## config.mk

```make
export PLATFORM = ihp-sg13g2
export DESIGN_NAME = usbbuff_pingpong_ctrl
export DESIGN_NICKNAME = d
export VERILOG_FILES = /design/src/rtl/usbbuff_pkg.sv /design/src/rtl/usbbuff_rd_fsm.sv /design/src/rtl/usbbuff_pingpong_ctrl.sv
export SDC_FILE = /design/constraint.sdc
export NUM_CORES = 1
export LEC_CHECK = 0
export ABC_AREA = 1
export CAP_MARGIN = 30
export CORE_MARGIN = 20
export CORE_UTILIZATION = 59
export CTS_BUF_LIST = sg13g2_buf_8
export CTS_CLUSTER_SIZE = 8
export DETAILED_ROUTE_END_ITERATION = 10
export DONT_BUFFER_PORTS = 1
export GPL_TIMING_DRIVEN = 0
export HOLD_SLACK_MARGIN = 0.08
export PLACE_DENSITY = 0.78
export SYNTH_ARGS = -nofsm -noshare
export SYNTH_HDL_FRONTEND = slang
export SYNTH_SLANG_ARGS = --single-unit
```

## constraint.sdc

```tcl
create_clock -name CLK -period 1.8 [get_ports CLK]
set_clock_uncertainty 0.15 [all_clocks]
set_input_delay 0.27 -clock CLK [delete_from_list [all_inputs] [get_ports CLK]]
set_output_delay 0.27 -clock CLK [all_outputs]
set_load 0.02 [all_outputs]
```

## src/rtl/usbbuff_pkg.sv

```systemverilog
// Shared constants and read-side state encoding for the USB ping-pong buffer controller.
package usbbuff_pkg;

    // 256-byte dual-port buffer split into two 128-byte halves.
    localparam int BUF_ADDR_W     = 8;
    localparam int BUF_HALF_DEPTH = 128;

    // Read FSM: wait for a full half, offer it, stream it out, report completion.
    typedef enum logic [1:0] {
        RD_IDLE = 2'd0,
        RD_REQ  = 2'd1,
        RD_XFER = 2'd2,
        RD_DONE = 2'd3
    } rd_state_e;

endpackage

```

## src/rtl/usbbuff_rd_fsm.sv

```systemverilog
// Read side: offers a full half to the USB transmitter, walks the read pointer
// across it on each USB_RDY strobe, then releases the half and swaps to the other.
module usbbuff_rd_fsm
    import usbbuff_pkg::*;
#(
    parameter int ADDR_W     = BUF_ADDR_W,
    parameter int HALF_DEPTH = BUF_HALF_DEPTH
) (
    input  logic              CLK,
    input  logic              RST,
    input  logic [1:0]        full_i,
    input  logic              usb_ack_i,
    input  logic              usb_rdy_i,
    output logic              usb_req_o,
    output logic              rd_half_o,
    output logic              rena_o,
    output logic [ADDR_W-1:0] raddr_o,
    output logic              done_o
);

    localparam int                OFFS_W    = ADDR_W - 1;
    localparam logic [OFFS_W-1:0] LAST_OFFS = OFFS_W'(HALF_DEPTH - 1);

    rd_state_e         state_q, state_d;
    logic [ADDR_W-1:0] raddr_q, raddr_d;
    logic              rd_half_q, rd_half_d;

    // Next-state and handshake outputs for the read FSM.
    always_comb begin
        // NOTE: every signal gets a default before the case so no path leaves it unassigned (no latches).
        state_d   = state_q;
        raddr_d   = raddr_q;
        rd_half_d = rd_half_q;
        usb_req_o = 1'b0;
        rena_o    = 1'b0;
        done_o    = 1'b0;
        case (state_q)
            RD_IDLE: begin
                if (full_i[rd_half_q]) state_d = RD_REQ;
            end
            RD_REQ: begin
                usb_req_o = 1'b1;
                if (usb_ack_i) begin
                    state_d = RD_XFER;
                    raddr_d = {rd_half_q, {OFFS_W{1'b0}}};
                end
            end
            RD_XFER: begin
                rena_o = usb_rdy_i;
                if (usb_rdy_i) begin
                    raddr_d = raddr_q + ADDR_W'(1);
                    if (raddr_q[OFFS_W-1:0] == LAST_OFFS) state_d = RD_DONE;
                end
            end
            RD_DONE: begin
                done_o    = 1'b1;
                rd_half_d = ~rd_half_q;
                state_d   = RD_IDLE;
            end
            default: state_d = RD_IDLE;
        endcase
    end

    // State, read pointer and half selector; reset abandons any transfer in flight.
    always_ff @(posedge CLK or posedge RST) begin
        if (RST) begin
            state_q   <= RD_IDLE;
            raddr_q   <= '0;
            rd_half_q <= 1'b0;
        end else begin
            // NOTE: non-blocking assignments so every flop samples pre-edge values.
            state_q   <= state_d;
            raddr_q   <= raddr_d;
            rd_half_q <= rd_half_d;
        end
    end

    assign raddr_o   = raddr_q;
    assign rd_half_o = rd_half_q;

endmodule

```

## src/rtl/usbbuff_pingpong_ctrl.sv

```systemverilog
// Ping-pong capture buffer controller: writes averaged samples into alternating
// halves of a dual-port buffer and hands each full half to the USB transmitter.
module usbbuff_pingpong_ctrl
    import usbbuff_pkg::*;
#(
    parameter int ADDR_W     = BUF_ADDR_W,
    parameter int HALF_DEPTH = BUF_HALF_DEPTH
) (
    input  logic              CLK,
    input  logic              RST,
    input  logic              ENA,
    input  logic              SAMPLE_VALID,
    input  logic [7:0]        DIN,
    output logic              WENA,
    output logic [ADDR_W-1:0] WADDR,
    output logic [7:0]        WDATA,
    output logic              USB_REQ,
    output logic              USB_HALF,
    input  logic              USB_ACK,
    input  logic              USB_RDY,
    output logic              RENA,
    output logic [ADDR_W-1:0] RADDR,
    output logic              USB_DONE,
    output logic              OVERRUN,
    input  logic              CLR_OVR,
    output logic [7:0]        DROP_CNT
);

    localparam int                OFFS_W    = ADDR_W - 1;
    localparam logic [OFFS_W-1:0] LAST_OFFS = OFFS_W'(HALF_DEPTH - 1);

    logic [ADDR_W-1:0] wp_q, wp_d;
    logic [1:0]        full_q, full_d;
    logic              wena_q, wena_d;
    logic [ADDR_W-1:0] waddr_q, waddr_d;
    logic [7:0]        wdata_q, wdata_d;
    logic              ovr_q, ovr_d;
    logic [7:0]        drop_cnt_q, drop_cnt_d;

    logic       rd_done;
    logic       rd_half;
    logic [1:0] clr_mask;
    logic [1:0] full_eff;
    logic       wr_half;
    logic       accept;
    logic       drop;

    usbbuff_rd_fsm #(
        .ADDR_W     (ADDR_W),
        .HALF_DEPTH (HALF_DEPTH)
    ) u_rd_fsm (
        .CLK       (CLK),
        .RST       (RST),
        .full_i    (full_q),
        .usb_ack_i (USB_ACK),
        .usb_rdy_i (USB_RDY),
        .usb_req_o (USB_REQ),
        .rd_half_o (rd_half),
        .rena_o    (RENA),
        .raddr_o   (RADDR),
        .done_o    (rd_done)
    );

    // Write acceptance, full-flag bookkeeping and overrun accounting.
    always_comb begin
        // A half released by the reader this cycle is already writable this cycle.
        clr_mask          = 2'b00;
        clr_mask[rd_half] = rd_done;
        full_eff          = full_q & ~clr_mask;

        wr_half = wp_q[ADDR_W-1];
        accept  = ENA & SAMPLE_VALID & ~full_eff[wr_half];
        drop    = ENA & SAMPLE_VALID &  full_eff[wr_half];

        wp_d       = wp_q;
        full_d     = full_eff;
        wena_d     = accept;
        waddr_d    = waddr_q;
        wdata_d    = wdata_q;
        ovr_d      = ovr_q;
        drop_cnt_d = drop_cnt_q;

        if (accept) begin
            waddr_d = wp_q;
            wdata_d = DIN;
            wp_d    = wp_q + ADDR_W'(1);
            if (wp_q[OFFS_W-1:0] == LAST_OFFS) full_d[wr_half] = 1'b1;
        end

        // A drop in the same cycle as a clear wins, so no overrun is lost.
        if (CLR_OVR) ovr_d = 1'b0;
        if (drop) begin
            ovr_d = 1'b1;
            if (drop_cnt_q != 8'hFF) drop_cnt_d = drop_cnt_q + 8'd1;
        end
    end

    // Write-side registers; reset empties both halves.
    always_ff @(posedge CLK or posedge RST) begin
        if (RST) begin
            wp_q       <= '0;
            full_q     <= 2'b00;
            wena_q     <= 1'b0;
            waddr_q    <= '0;
            wdata_q    <= '0;
            ovr_q      <= 1'b0;
            drop_cnt_q <= '0;
        end else begin
            wp_q       <= wp_d;
            full_q     <= full_d;
            wena_q     <= wena_d;
            waddr_q    <= waddr_d;
            wdata_q    <= wdata_d;
            ovr_q      <= ovr_d;
            drop_cnt_q <= drop_cnt_d;
        end
    end

    assign WENA     = wena_q;
    assign WADDR    = waddr_q;
    assign WDATA    = wdata_q;
    assign USB_HALF = rd_half;
    assign USB_DONE = rd_done;
    assign OVERRUN  = ovr_q;
    assign DROP_CNT = drop_cnt_q;

endmodule

```

==> results.tsv <==
metric	value	unit
largest area contributor in the netlist	dfrbpq_1	
grt total ovfl	0	
crit path DAT	1530	ps
Final min period	1640	ps
clock-pin slew on the worst setup and hold paths	30	ps
global-route wire length before repair	11500	um
I/O pin count	53	
Seq/Total Area, Yosys	0.568	
hold_ws	117	ps
hpwl dp	5470	um
footprint of the multi-input gates	0.00143	mm2
Metal2 Use GR	0.177	
Worst Setup SP	u_rd_fsm.rd_half_o	
initial DRC count	97	
Worst Setup EP	WADDR[3]	
fillers	300	
setup tns final	0	ps
root buffer cell	buf_8	
Critical-path top delay cell	dfrbpq_1	
# Taps	0	
Area Growth Syn to Fin	11.4	%
Yosys warnings	1	
Critical Path RT	1690	ps
crit path kind	flop to flop	
Yosys reg bits	47	
Crit path largest cell delay	280	ps
TritonCTS clock tree	done	
Final #Nets	308	
Site Rows	21	
critical-path maximum fanout	8	
number of post-CTS setup repair buffers	0	
final period utilization	0.913	
CP Capture Type	flop	
RSZ-0062 raised after global routing	no	
Netlist cell types	17	
CP cell instances	nand3_1, nand2_1, nand3_1, nand2_1, buf_4, buf_2, buf_8, buf_1, nor2_1, a21oi_1	
Slew Limit Fails	0	
top post-synthesis cells by area	dfrbpq_1, nand2_1, inv_1	
Pwr Density	753	mW/mm2
share of cells above drive strength 1	0.0582	
Total GRT Usage	0.0677	
relative slew slack	0.882	
Post-Syn Area per Cell	15.6	um2
Core Area	0.00655	mm2
worst skew pair latency	170	ps
clk sinks	47	
Antenna diodes	0	
Peak VDD IR	16900	uV
setup violators final	0	
Max clock buf depth	2	
CP Launch Type	flop	
r2r endpoint	WADDR[3]	
I/O Buffers	0	
Fmax	0.608	GHz
Worst-Margin Slew	297	ps
run status	completed	
Mapped Nets	275	
grt Metal4 use	0	
Storage cell area	0.00230	mm2
HP Class	input port to flop	
MaxCap Viol Count	0	
FF-to-FF setup slack	160	ps
leakage	156	nW
1st-pass router iterations	4	
vias in the first global route	1749	
die height	123	um
wire per inst	24.7	um
max-fanout violation count	0	
initial antenna violation count	0	
Synth top area share	0.568	
die area	0.0151	mm2
Final Hold Viols	0	
Metal3 Track Usage GR	0.103	
vias	1737	
H-tree levels	3	
CTS buffer count	9	
Most Used Layer, Global Route	Metal2	
die width	123	um
Final ANT Viol Nets	0	
largest net degree at the start of global routing	9	
Mapped Cells	260	
RR Startpoint	u_rd_fsm.rd_half_o	
fin util	0.689	
Post-Syn Area	0.00405	mm2
GP Congestion	0.541	
final WL	7200	um
initial core utilization	0.618	
via-per-instance ratio	5.95	
r2r worst-path depth	10	
DRC	0	
[critical path, delay by kind of cell, from the launching register on]
family,cells,cell delay [ps]
flops,1,280
buf+inv,4,510
simple gates,5,490
compound gates,1,90
[final cells by class]
cell class,count,share of cell area
flip-flops and latches,47,0.510
multi-input cells,168,0.318
repair buffers,22,0.0539
inverters,40,0.0482
clock buffers,9,0.0470
plain buffers,5,0.0221
clock inverters,1,0.00121
[Yosys cell counts]
cell type / count
a21oi_1: 14
a22oi_1: 1
buf_4: 2
buf_8: 3
dfrbpq_1: 47
inv_1: 40
nand2_1: 67
nand2_2: 1
nand2b_1: 4
nand3_1: 23
nor2_1: 22
nor2b_1: 1
nor3_1: 5
nor3_2: 1
o21ai_1: 18
xnor2_1: 7
xor2_1: 4
[metal layers]
| layer | wire, um | vias up |
|---|---|---|
| Metal5 | 0 | - |
| Metal4 | 126 | 0 |
| Metal3 | 3230 | 28 |
| Metal2 | 3840 | 796 |
| Metal1 | - | 913 |
[worst min-delay path by stage]
stage | startpoint | endpoint | cells past startpoint | slack [ps]
floorplan | wp_q[6] | wp_q[6] | 2 | 120
global placement | wp_q[6] | wp_q[6] | 2 | 130
detailed placement | wp_q[6] | wp_q[6] | 2 | 140
CTS | USB_ACK | u_rd_fsm.state_q[0] | 3 | 110
global route | USB_ACK | u_rd_fsm.state_q[0] | 3 | 120
finish | USB_ACK | u_rd_fsm.state_q[0] | 3 | 120
[placed cells by master (no fill, tap or decap)]
master / n
nand2_1: 67
dfrbpq_1: 47
inv_1: 41
nand3_1: 23
nor2_1: 22
o21ai_1: 18
a21oi_1: 14
buf_8: 12
buf_1: 12
dlygate4sd3_1: 9
xnor2_1: 7
nor3_1: 5
xor2_1: 4
nand2b_1: 4
buf_4: 2
nand2_2: 1
nor3_2: 1
a22oi_1: 1
nor2b_1: 1
buf_2: 1
[state kept, by name, indices dropped and copies added (netlist names)]
name	count
DROP_CNT	8
OVERRUN	1
WADDR	8
WDATA	8
WENA	1
full_q	2
u_rd_fsm.raddr_o	8
u_rd_fsm.rd_half_o	1
u_rd_fsm.state_q	2
wp_q	8
[cells by family after synthesis]
group,synth area share
buffers and inverters,0.0783
flip-flops,0.568
AO/OA/AOI/OAI,0.0743
XOR/XNOR,0.0394
AND/OR/NAND/NOR,0.240
[report_power, final]
group          switching [mW]  internal [mW]  total, mW
Sequential              0.324           1.90       2.22
Clock                   0.240          0.369      0.609
Combinational           0.339          0.225      0.565
Total                   0.903           2.49       3.40
[per-stage QoR]
stage / instances / power, mW / setup slack (ps) / area, um2
2_1_floorplan: 260 / 2.61 / 351 / 4050
3_3_place_gp: 260 / 2.75 / 66.7 / 4050
3_5_place_dp: 273 / 2.80 / 50.8 / 4150
4_1_cts: 292 / 3.43 / 35.4 / 4510
5_1_grt: 292 / 3.57 / 18.0 / 4510
6_report: 292 / 3.40 / 157 / 4510
[timing repair]
action	CTS	global route
endpoints found under the setup margin	0	18
hold endpoints to repair	9	0
gates resized for setup	0	1
hold buffers	9	0
Note: power is estimated with default switching activity, not from simulation.
